==> config.mk <==
export PLATFORM = ihp-sg13g2
export DESIGN_NAME = local_mem_traffic_engine_avalon_flat
export DESIGN_NICKNAME = d
export VERILOG_FILES = /design/src/rtl/local_mem_traffic_engine_avalon_if.sv /design/src/rtl/local_mem_traffic_engine_avalon.sv /design/src/flat_wrapper.sv
export SDC_FILE = /design/constraint.sdc
export NUM_CORES = 1
export LEC_CHECK = 0
export ABC_AREA = 1
export BUFFER_PORTS_ARGS = -buffer_cell sg13g2_buf_2
export CAP_MARGIN = 0
export CORE_AREA = 18 18 461 464
export CTS_CLUSTER_SIZE = 5
export DETAILED_ROUTE_END_ITERATION = 10
export DIE_AREA = 0 0 479 482
export GPL_ROUTABILITY_DRIVEN = 0
export PLACE_DENSITY_LB_ADDON = 0.3
export SYNTH_ARGS = -nofsm -noshare
export SYNTH_HDL_FRONTEND = slang
export SYNTH_SLANG_ARGS = --single-unit
==> constraint.sdc <==
create_clock -name clk -period 3.5 [get_ports clk]
set_input_delay 0.525 -clock clk [delete_from_list [all_inputs] [get_ports clk]]
set_output_delay 0.525 -clock clk [all_outputs]
set_load 0.02 [all_outputs]
==> src/rtl/local_mem_traffic_engine_avalon_if.sv <==
// Avalon-MM master/slave bundle used by the local memory traffic engine.
interface local_mem_traffic_engine_avalon_if #(
  parameter int unsigned ADDR_WIDTH      = 27,
  parameter int unsigned DATA_WIDTH      = 512,
  parameter int unsigned BURST_CNT_WIDTH = 7
);
  logic [ADDR_WIDTH-1:0]      avm_address;
  logic [BURST_CNT_WIDTH-1:0] avm_burstcount;
  logic                       avm_read;
  logic                       avm_write;
  logic [DATA_WIDTH-1:0]      avm_writedata;
  logic [DATA_WIDTH/8-1:0]    avm_byteenable;
  logic                       avm_waitrequest;
  logic [DATA_WIDTH-1:0]      avm_readdata;
  logic                       avm_readdatavalid;
  logic [1:0]                 avm_response;

  modport master (
    output avm_address, avm_burstcount, avm_read, avm_write, avm_writedata, avm_byteenable,
    input  avm_waitrequest, avm_readdata, avm_readdatavalid, avm_response
  );

  modport slave (
    input  avm_address, avm_burstcount, avm_read, avm_write, avm_writedata, avm_byteenable,
    output avm_waitrequest, avm_readdata, avm_readdatavalid, avm_response
  );
endinterface

==> src/rtl/local_mem_traffic_engine_avalon.sv <==
// Per-bank Avalon-MM traffic engine: seeded burst writes, bounded burst reads,
// optional read-back checking, and beat/error/cycle statistics.
module local_mem_traffic_engine_avalon #(
  parameter int unsigned ADDR_WIDTH      = 27,
  parameter int unsigned DATA_WIDTH      = 512,
  parameter int unsigned BURST_CNT_WIDTH = 7,
  parameter int unsigned MAX_RD_BURSTS   = 8
) (
  input  logic                       clk,
  input  logic                       reset_n,
  input  logic                       cfg_start,
  input  logic                       cfg_stop,
  input  logic [1:0]                 cfg_mode,
  input  logic [ADDR_WIDTH-1:0]      cfg_base_addr,
  input  logic [31:0]                cfg_num_bursts,
  input  logic [BURST_CNT_WIDTH-1:0] cfg_burstcount,
  input  logic [31:0]                cfg_seed,
  output logic                       status_busy,
  output logic                       status_done,
  output logic [31:0]                wr_beats,
  output logic [31:0]                rd_beats,
  output logic [31:0]                rd_err_cnt,
  output logic [63:0]                cycle_cnt,
  local_mem_traffic_engine_avalon_if.master avm
);

  localparam int unsigned LANES = DATA_WIDTH / 32;
  localparam int unsigned BE_W  = DATA_WIDTH / 8;
  localparam int unsigned OUT_W = $clog2(MAX_RD_BURSTS + 1);

  typedef enum logic [2:0] {S_IDLE, S_WR, S_RD, S_DRAIN, S_DONE} state_t;

  state_t                     r_state;
  logic [1:0]                 r_mode;
  logic [ADDR_WIDTH-1:0]      r_base;
  logic [31:0]                r_num;
  logic [BURST_CNT_WIDTH-1:0] r_bc;
  logic [31:0]                r_seed;
  logic                       r_stop_req;
  logic [ADDR_WIDTH-1:0]      r_addr;
  logic                       r_read;
  logic                       r_write;
  logic [DATA_WIDTH-1:0]      r_wdata;
  logic [BE_W-1:0]            r_be;
  logic [31:0]                r_burst_idx;
  logic [BURST_CNT_WIDTH-1:0] r_wr_beat;
  logic [31:0]                r_wr_k;
  logic                       r_busy;
  logic                       r_done;
  logic [OUT_W-1:0]           r_outstanding;
  logic [BURST_CNT_WIDTH-1:0] r_ret_beat;
  logic [31:0]                r_ret_k;
  logic [31:0]                r_wr_beats;
  logic [31:0]                r_rd_beats;
  logic [31:0]                r_rd_err;
  logic [63:0]                r_cycles;

  logic                       w_start_ok;
  logic                       w_wr_acc;
  logic                       w_rd_acc;
  logic                       w_ret_beat;
  logic                       w_ret_last;
  logic                       w_stop;
  logic                       w_last_burst;
  logic                       w_wr_burst_end;
  logic [OUT_W-1:0]           w_out_next;
  logic [BURST_CNT_WIDTH-1:0] w_bc_cfg;
  logic [31:0]                w_exp_word;
  logic [31:0]                w_wr_word_next;
  logic [DATA_WIDTH-1:0]      w_exp_data;
  logic                       w_beat_err;

  // Handshake qualifiers and next-value helpers shared by both register blocks
  always_comb begin
    w_start_ok     = cfg_start && (cfg_mode != 2'd3);
    w_wr_acc       = r_write && !avm.avm_waitrequest;
    w_rd_acc       = r_read && !avm.avm_waitrequest;
    w_ret_beat     = avm.avm_readdatavalid && ((r_state == S_RD) || (r_state == S_DRAIN));
    w_ret_last     = w_ret_beat && (r_ret_beat == (r_bc - BURST_CNT_WIDTH'(1)));
    w_stop         = r_stop_req || cfg_stop;
    w_last_burst   = (r_burst_idx == (r_num - 32'd1));
    w_wr_burst_end = w_wr_acc && (r_wr_beat == (r_bc - BURST_CNT_WIDTH'(1)));
    w_out_next     = r_outstanding + OUT_W'(w_rd_acc) - OUT_W'(w_ret_last);
    w_bc_cfg       = (cfg_burstcount == '0) ? BURST_CNT_WIDTH'(1) : cfg_burstcount;
    w_exp_word     = r_seed + r_ret_k;
    w_wr_word_next = r_seed + r_wr_k + 32'd1;
    w_exp_data     = {LANES{w_exp_word}};
    w_beat_err     = w_ret_beat &&
                     ((avm.avm_response != 2'b00) ||
                      ((r_mode == 2'd2) && (avm.avm_readdata != w_exp_data)));
  end

  // Sequencer: phase transitions, command issue and status flags
  always_ff @(posedge clk or negedge reset_n) begin
    if (!reset_n) begin
      r_state     <= S_IDLE;
      r_mode      <= '0;
      r_base      <= '0;
      r_num       <= '0;
      r_bc        <= '0;
      r_seed      <= '0;
      r_stop_req  <= 1'b0;
      r_addr      <= '0;
      r_read      <= 1'b0;
      r_write     <= 1'b0;
      r_wdata     <= '0;
      r_be        <= '0;
      r_burst_idx <= '0;
      r_wr_beat   <= '0;
      r_wr_k      <= '0;
      r_busy      <= 1'b0;
      r_done      <= 1'b0;
    end else begin
      r_be   <= '1;
      r_done <= 1'b0;
      case (r_state)
        S_IDLE: begin
          if (w_start_ok) begin
            r_mode      <= cfg_mode;
            r_base      <= cfg_base_addr;
            r_num       <= cfg_num_bursts;
            r_bc        <= w_bc_cfg;
            r_seed      <= cfg_seed;
            r_stop_req  <= 1'b0;
            r_addr      <= cfg_base_addr;
            r_burst_idx <= '0;
            r_wr_beat   <= '0;
            r_wr_k      <= '0;
            r_busy      <= 1'b1;
            if (cfg_num_bursts == 32'd0) begin
              r_state <= S_DONE;
              r_done  <= 1'b1;
            end else if (cfg_mode == 2'd1) begin
              r_state <= S_RD;
              r_read  <= 1'b1;
            end else begin
              r_state <= S_WR;
              r_write <= 1'b1;
              r_wdata <= {LANES{cfg_seed}};
            end
          end
        end
        S_WR: begin
          if (cfg_stop) r_stop_req <= 1'b1;
          if (w_wr_acc) begin
            r_wr_k  <= r_wr_k + 32'd1;
            r_wdata <= {LANES{w_wr_word_next}};
            r_wr_beat <= r_wr_beat + BURST_CNT_WIDTH'(1);
          end
          if (w_wr_burst_end) begin
            r_wr_beat   <= '0;
            r_burst_idx <= r_burst_idx + 32'd1;
            r_addr      <= r_addr + ADDR_WIDTH'(r_bc);
            if (w_last_burst || w_stop) begin
              r_write <= 1'b0;
              if ((r_mode == 2'd2) && !w_stop) begin
                r_state     <= S_RD;
                r_read      <= 1'b1;
                r_burst_idx <= '0;
                r_addr      <= r_base;
              end else begin
                r_state <= S_DRAIN;
              end
            end
          end
        end
        S_RD: begin
          if (cfg_stop) r_stop_req <= 1'b1;
          if (w_rd_acc) begin
            r_burst_idx <= r_burst_idx + 32'd1;
            r_addr      <= r_addr + ADDR_WIDTH'(r_bc);
          end
          // A read stalled by waitrequest is held until accepted, even on stop
          if (!(r_read && avm.avm_waitrequest)) begin
            if ((w_rd_acc && w_last_burst) || w_stop) begin
              r_read  <= 1'b0;
              r_state <= S_DRAIN;
            end else begin
              r_read <= (w_out_next < OUT_W'(MAX_RD_BURSTS));
            end
          end
        end
        S_DRAIN: begin
          if (r_outstanding == '0) begin
            r_state <= S_DONE;
            r_done  <= 1'b1;
          end
        end
        S_DONE: begin
          r_state <= S_IDLE;
          r_busy  <= 1'b0;
        end
        default: begin
          r_state <= S_IDLE;
          r_busy  <= 1'b0;
          r_read  <= 1'b0;
          r_write <= 1'b0;
        end
      endcase
    end
  end

  // Read-return tracking, outstanding-burst count and statistics counters
  always_ff @(posedge clk or negedge reset_n) begin
    if (!reset_n) begin
      r_outstanding <= '0;
      r_ret_beat    <= '0;
      r_ret_k       <= '0;
      r_wr_beats    <= '0;
      r_rd_beats    <= '0;
      r_rd_err      <= '0;
      r_cycles      <= '0;
    end else if ((r_state == S_IDLE) && w_start_ok) begin
      r_outstanding <= '0;
      r_ret_beat    <= '0;
      r_ret_k       <= '0;
      r_wr_beats    <= '0;
      r_rd_beats    <= '0;
      r_rd_err      <= '0;
      r_cycles      <= '0;
    end else begin
      r_outstanding <= w_out_next;
      if (w_wr_acc) r_wr_beats <= r_wr_beats + 32'd1;
      if (w_ret_beat) begin
        r_rd_beats <= r_rd_beats + 32'd1;
        r_ret_k    <= r_ret_k + 32'd1;
        r_ret_beat <= w_ret_last ? '0 : (r_ret_beat + BURST_CNT_WIDTH'(1));
      end
      if (w_beat_err && (r_rd_err != 32'hFFFF_FFFF)) r_rd_err <= r_rd_err + 32'd1;
      if (r_busy) r_cycles <= r_cycles + 64'd1;
    end
  end

  assign status_busy        = r_busy;
  assign status_done        = r_done;
  assign wr_beats           = r_wr_beats;
  assign rd_beats           = r_rd_beats;
  assign rd_err_cnt         = r_rd_err;
  assign cycle_cnt          = r_cycles;
  assign avm.avm_address    = r_addr;
  assign avm.avm_burstcount = r_bc;
  assign avm.avm_read       = r_read;
  assign avm.avm_write      = r_write;
  assign avm.avm_writedata  = r_wdata;
  assign avm.avm_byteenable = r_be;

endmodule
==> src/flat_wrapper.sv <==
// flat-port wrapper written by rule: the top's interface ports become plain ports
module local_mem_traffic_engine_avalon_flat 
#(
  parameter int unsigned ADDR_WIDTH      = 27,
  parameter int unsigned DATA_WIDTH      = 512,
  parameter int unsigned BURST_CNT_WIDTH = 7,
  parameter int unsigned MAX_RD_BURSTS   = 8
)
  (clk, reset_n, cfg_start, cfg_stop, cfg_mode, cfg_base_addr, cfg_num_bursts, cfg_burstcount, cfg_seed, status_busy, status_done, wr_beats, rd_beats, rd_err_cnt, cycle_cnt, avm_avm_address, avm_avm_burstcount, avm_avm_read, avm_avm_write, avm_avm_writedata, avm_avm_byteenable, avm_avm_waitrequest, avm_avm_readdata, avm_avm_readdatavalid, avm_avm_response);
  local_mem_traffic_engine_avalon_if #(.ADDR_WIDTH(ADDR_WIDTH), .DATA_WIDTH(DATA_WIDTH), .BURST_CNT_WIDTH(BURST_CNT_WIDTH)) avm_i ();
  input  logic clk;
  input  logic reset_n;
  input  logic cfg_start;
  input  logic cfg_stop;
  input  logic [1:0] cfg_mode;
  input  logic [ADDR_WIDTH-1:0] cfg_base_addr;
  input  logic [31:0] cfg_num_bursts;
  input  logic [BURST_CNT_WIDTH-1:0] cfg_burstcount;
  input  logic [31:0] cfg_seed;
  output logic status_busy;
  output logic status_done;
  output logic [31:0] wr_beats;
  output logic [31:0] rd_beats;
  output logic [31:0] rd_err_cnt;
  output logic [63:0] cycle_cnt;
  output wire logic [$bits(avm_i.avm_address)-1:0] avm_avm_address;
  output wire logic [$bits(avm_i.avm_burstcount)-1:0] avm_avm_burstcount;
  output wire logic [$bits(avm_i.avm_read)-1:0] avm_avm_read;
  output wire logic [$bits(avm_i.avm_write)-1:0] avm_avm_write;
  output wire logic [$bits(avm_i.avm_writedata)-1:0] avm_avm_writedata;
  output wire logic [$bits(avm_i.avm_byteenable)-1:0] avm_avm_byteenable;
  input wire logic [$bits(avm_i.avm_waitrequest)-1:0] avm_avm_waitrequest;
  input wire logic [$bits(avm_i.avm_readdata)-1:0] avm_avm_readdata;
  input wire logic [$bits(avm_i.avm_readdatavalid)-1:0] avm_avm_readdatavalid;
  input wire logic [$bits(avm_i.avm_response)-1:0] avm_avm_response;
  assign avm_avm_address = avm_i.avm_address;
  assign avm_avm_burstcount = avm_i.avm_burstcount;
  assign avm_avm_read = avm_i.avm_read;
  assign avm_avm_write = avm_i.avm_write;
  assign avm_avm_writedata = avm_i.avm_writedata;
  assign avm_avm_byteenable = avm_i.avm_byteenable;
  assign avm_i.avm_waitrequest = avm_avm_waitrequest;
  assign avm_i.avm_readdata = avm_avm_readdata;
  assign avm_i.avm_readdatavalid = avm_avm_readdatavalid;
  assign avm_i.avm_response = avm_avm_response;
  local_mem_traffic_engine_avalon #(.ADDR_WIDTH(ADDR_WIDTH), .DATA_WIDTH(DATA_WIDTH), .BURST_CNT_WIDTH(BURST_CNT_WIDTH), .MAX_RD_BURSTS(MAX_RD_BURSTS)) u_core (.clk(clk), .reset_n(reset_n), .cfg_start(cfg_start), .cfg_stop(cfg_stop), .cfg_mode(cfg_mode), .cfg_base_addr(cfg_base_addr), .cfg_num_bursts(cfg_num_bursts), .cfg_burstcount(cfg_burstcount), .cfg_seed(cfg_seed), .status_busy(status_busy), .status_done(status_done), .wr_beats(wr_beats), .rd_beats(rd_beats), .rd_err_cnt(rd_err_cnt), .cycle_cnt(cycle_cnt), .avm(avm_i));
endmodule
==> flow_metrics.py <==
metrics = {
    "final_layout": {
        "num-fill-cells": 12800,
        "seq_area_sq_um": 21700,
        "mostFrequentLayoutCell": "buf_2",
        "drive_above_1_share_pct": 31.4,
        "mostFrequentLayoutCells": "1421 x buf_2, 613 x buf_1, 605 x nand2_1",
        "antenna_cells": 0,
        "nets": 6659,
        "multiInputGateArea_sq_um": 27000,
        "areaGrowthSynthToFinish_pct": 32.4,
        "final_cells": 6045,
    },
    "timing": {
        "tightestPinTransition_ps": 545,
        "fin_skew_ps": 26.1,
        "worst_slack_ps": -191,
        "fin_crit_ps": 3690,
        "fin_crit_sh_pct": 105,
        "finalHoldViolCount": 0,
        "slew_headroom_pct": 78.3,
        "drv_fanout": 1,
        "setup_viol": 34,
        "rsz0062_at_grt": "yes",
        "max_freq_mhz": 271,
        "slew_viol_final": 0,
    },
    "die": {
        "num_rows": 117,
        "die_area_sq_um": 231000,
        "fp.dieH_microns": 482,
        "start_util_pct": 29.1,
        "taps": 0,
        "ioPinCount": 1394,
        "die_w_microns": 479,
        "placeableCoreArea_sq_um": 196000,
    },
    "worst_setup_path": {
        "end_kind": "register",
        "r2r_end": "u_core.rd_err_cnt[7]",
        "required_ps": 3720,
        "crit_path_max_incr_delay_ps": 240,
        "path_common_cell": "nand2_2",
        "crit_type": "reg2reg",
        "path_max_fanout": 8,
        "cp.arrival_ps": 3910,
        "rrSetupSlack_ps": -190,
        "r2r_cells": 35,
        "cp-start-kind": "register",
        "slowest_stage": "and3_2",
        "rr_startpoint": "u_core.r_seed[1]",
    },
    "global_route": {
        "grt_usage_pct": 9.66,
        "grt_max_degree": 17,
        "grt_pass1_vias": 33300,
        "antenna_found_initial": 7,
        "grt_overflow": 0,
        "grt_pass1_wl_mm": 257,
    },
    "cts": {
        "hold_buffers": 0,
        "cts.sink_count": 442,
        "clk_latency_ps": 360,
        "clockBufferDepth": 3,
        "cts_tree": "done",
        "cts_root_buffer": "buf_16",
        "path_clk_slew_ps": 20,
        "cts_inserted_buffers": 106,
        "cts_max_level": 4,
    },
    "placement": {
        "dp_worst_setup_slack_ps": -932,
        "port_buffers": 1393,
        "dp.final_hpwl_mm": 157,
        "dp.cells": 5812,
    },
    "detailed_routing": {
        "routedWlPerCell_microns": 30.5,
        "first_pass_iters": 5,
        "wl_mm": 184,
        "viasPerCell": 5.53,
        "wl_metal3_mm": 84.2,
        "routedLengthmetal2_mm": 96.2,
        "route.detailed.drc": 0,
        "drt.antenna.violating_nets": 0,
        "top_layer_used": "Metal5",
        "routed-via-count": 33500,
        "wl_metal4_mm": 3.75,
        "drt_iter0_drc": 1618,
    },
    "status": {
        "outcome": "finished with violations",
        "violations": "max-fanout violations, negative setup slack",
    },
    "synth": {
        "yosys_most_used_dff": "dfrbpq_1",
        "yosysUniqueCellTypes": 42,
        "muxShareOfSynthArea_pct": 1.44,
        "syn_area_per_cell_sq_um": 12.5,
        "netlist_area_sq_um": 57000,
        "synthSimpleGateAreaFrac_pct": 32.5,
        "synth-seq-cells": 442,
        "synth_xor_area_share_pct": 3.69,
        "ys.warnings.count": 1,
        "synth_compound_area_share_pct": 8.58,
        "synth_cells": 4562,
        "yosysSeqAreaShare_pct": 38.0,
        "syn_nets": 5182,
        "synth_comb_area_leader": "simple AND/OR/NAND/NOR gates",
    },
    "flow_run": {
        "maxCapViolations": 0,
    },
    "min_path": {
        "hold_end": "u_core.rd_beats[31]",
        "hold_start": "u_core.rd_beats[31]",
        "min_path_type": "reg2reg",
        "hold_depth": 1,
    },
    "pwr": {
        "total_power_uw": 27800,
        "peakVddDrop_uv": 11100,
        "p_leak_uw": 7.93,
        "p_per_area_nw_per_um2": 368,
    },
}
## per-layer routing
layer   track usage [%]  up-vias
Metal5           0.0102        -
Metal4            0.121       20
Metal1                -    17600
Metal2             22.9    15200
Metal3             16.3      586
## cell usage after synthesis (33+ instances only)
| cell type | count | area share (%) |
|---|---|---|
| nor2_1 | 478 | 6.1 |
| nor2_2 | 63 | 1.2 |
| nor4_1 | 133 | 2.5 |
| nor3_2 | 33 | 0.95 |
| xnor2_1 | 117 | 3.0 |
| inv_1 | 541 | 5.2 |
| dfrbpq_1 | 442 | 38 |
| nand4_1 | 153 | 2.9 |
| buf_1 | 651 | 8.3 |
| o21ai_1 | 215 | 3.4 |
| nor3_1 | 203 | 3.2 |
| mux2_1 | 44 | 1.4 |
| a21oi_1 | 216 | 3.4 |
| nor2b_1 | 60 | 0.95 |
| a21o_1 | 35 | 0.78 |
| nand3_1 | 181 | 2.9 |
| nand2b_1 | 37 | 0.59 |
| nand2_1 | 672 | 8.6 |
## state kept, by name, indices dropped and copies added, names as in the netlist, 4 cells and up
name	flops
u_core.cycle_cnt	64
u_core.avm.avm_writedata	32
u_core.r_burst_idx	32
u_core.r_num	32
u_core.r_ret_k	32
u_core.r_seed	32
u_core.r_wr_k	32
u_core.rd_beats	32
u_core.rd_err_cnt	32
u_core.wr_beats	32
u_core.avm.avm_address	27
u_core.r_base	27
u_core.avm.avm_burstcount	7
u_core.r_ret_beat	7
u_core.r_wr_beat	7
u_core.r_outstanding	4
## worst max-delay path: cells and delay by family (launching register included)
family          cells  cell delay [ps]
buf+inv             6              570
xor+xnor            1              170
simple gates       26             2340
compound gates      2              270
flops               1              200
## where the power goes
group          switching, uW  internal, uW  total (uW)
Clock                   2000          4690        6700
Combinational           7240          4470       11700
Sequential               754          8620        9370
Total                   9990         17800       27800
## how the worst max path moves through the flow
stage,from,to
2_1_floorplan,avm_avm_waitrequest,u_core.r_burst_idx[30]
3_3_place_gp,avm_avm_readdata[163],u_core.rd_err_cnt[25]
3_5_place_dp,avm_avm_readdata[227],u_core.rd_err_cnt[24]
4_1_cts,u_core.r_seed[1],u_core.rd_err_cnt[3]
5_1_grt,u_core.r_seed[1],u_core.rd_err_cnt[11]
6_report,u_core.r_seed[1],u_core.rd_err_cnt[7]
## cell families (layout without fill, tap and decap cells)
family | after synthesis | count (layout)
AO/OA/AOI/OAI | 510 | 510
multiplexers | 45 | 45
buffers and inverters | 1281 | 2764
AND/OR/NAND/NOR | 2138 | 2138
flip-flops | 442 | 442
XOR/XNOR | 145 | 145
other | 1 | 1
## cell type report
| class | count | share of cell area, % |
|---|---|---|
| repair buffers | 2082 | 24.6 |
| clock buffers | 114 | 6.82 |
| inverters | 568 | 4.19 |
| tie cells | 1 | 0.00961 |
| multi-input cells | 2838 | 35.7 |
| flip-flops and latches | 442 | 28.7 |
## per-stage QoR
| step | utilization [%] | area (sq um) | setup TNS, ps | hold WS [ps] |
|---|---|---|---|---|
| 3_5_place_dp | 34.8 | 68200 | -31110 | 287 |
| 3_3_place_gp | 34.8 | 68200 | -26270 | 283 |
| 5_1_grt | 38.6 | 75500 | -36530 | 224 |
| 4_1_cts | 37.6 | 73500 | -10390 | 235 |
| 2_1_floorplan | - | 57000 | 0 | 267 |
| 6_report | 38.6 | 75500 | -5100 | 295 |
## timing repair
item / CTS / global route
setup buffers: 9 / 110
gates resized for setup: 29 / 194
setup endpoints to repair: 79 / 118
pin swaps: 20 / 81
Note: power is estimated with default switching activity, not from simulation.
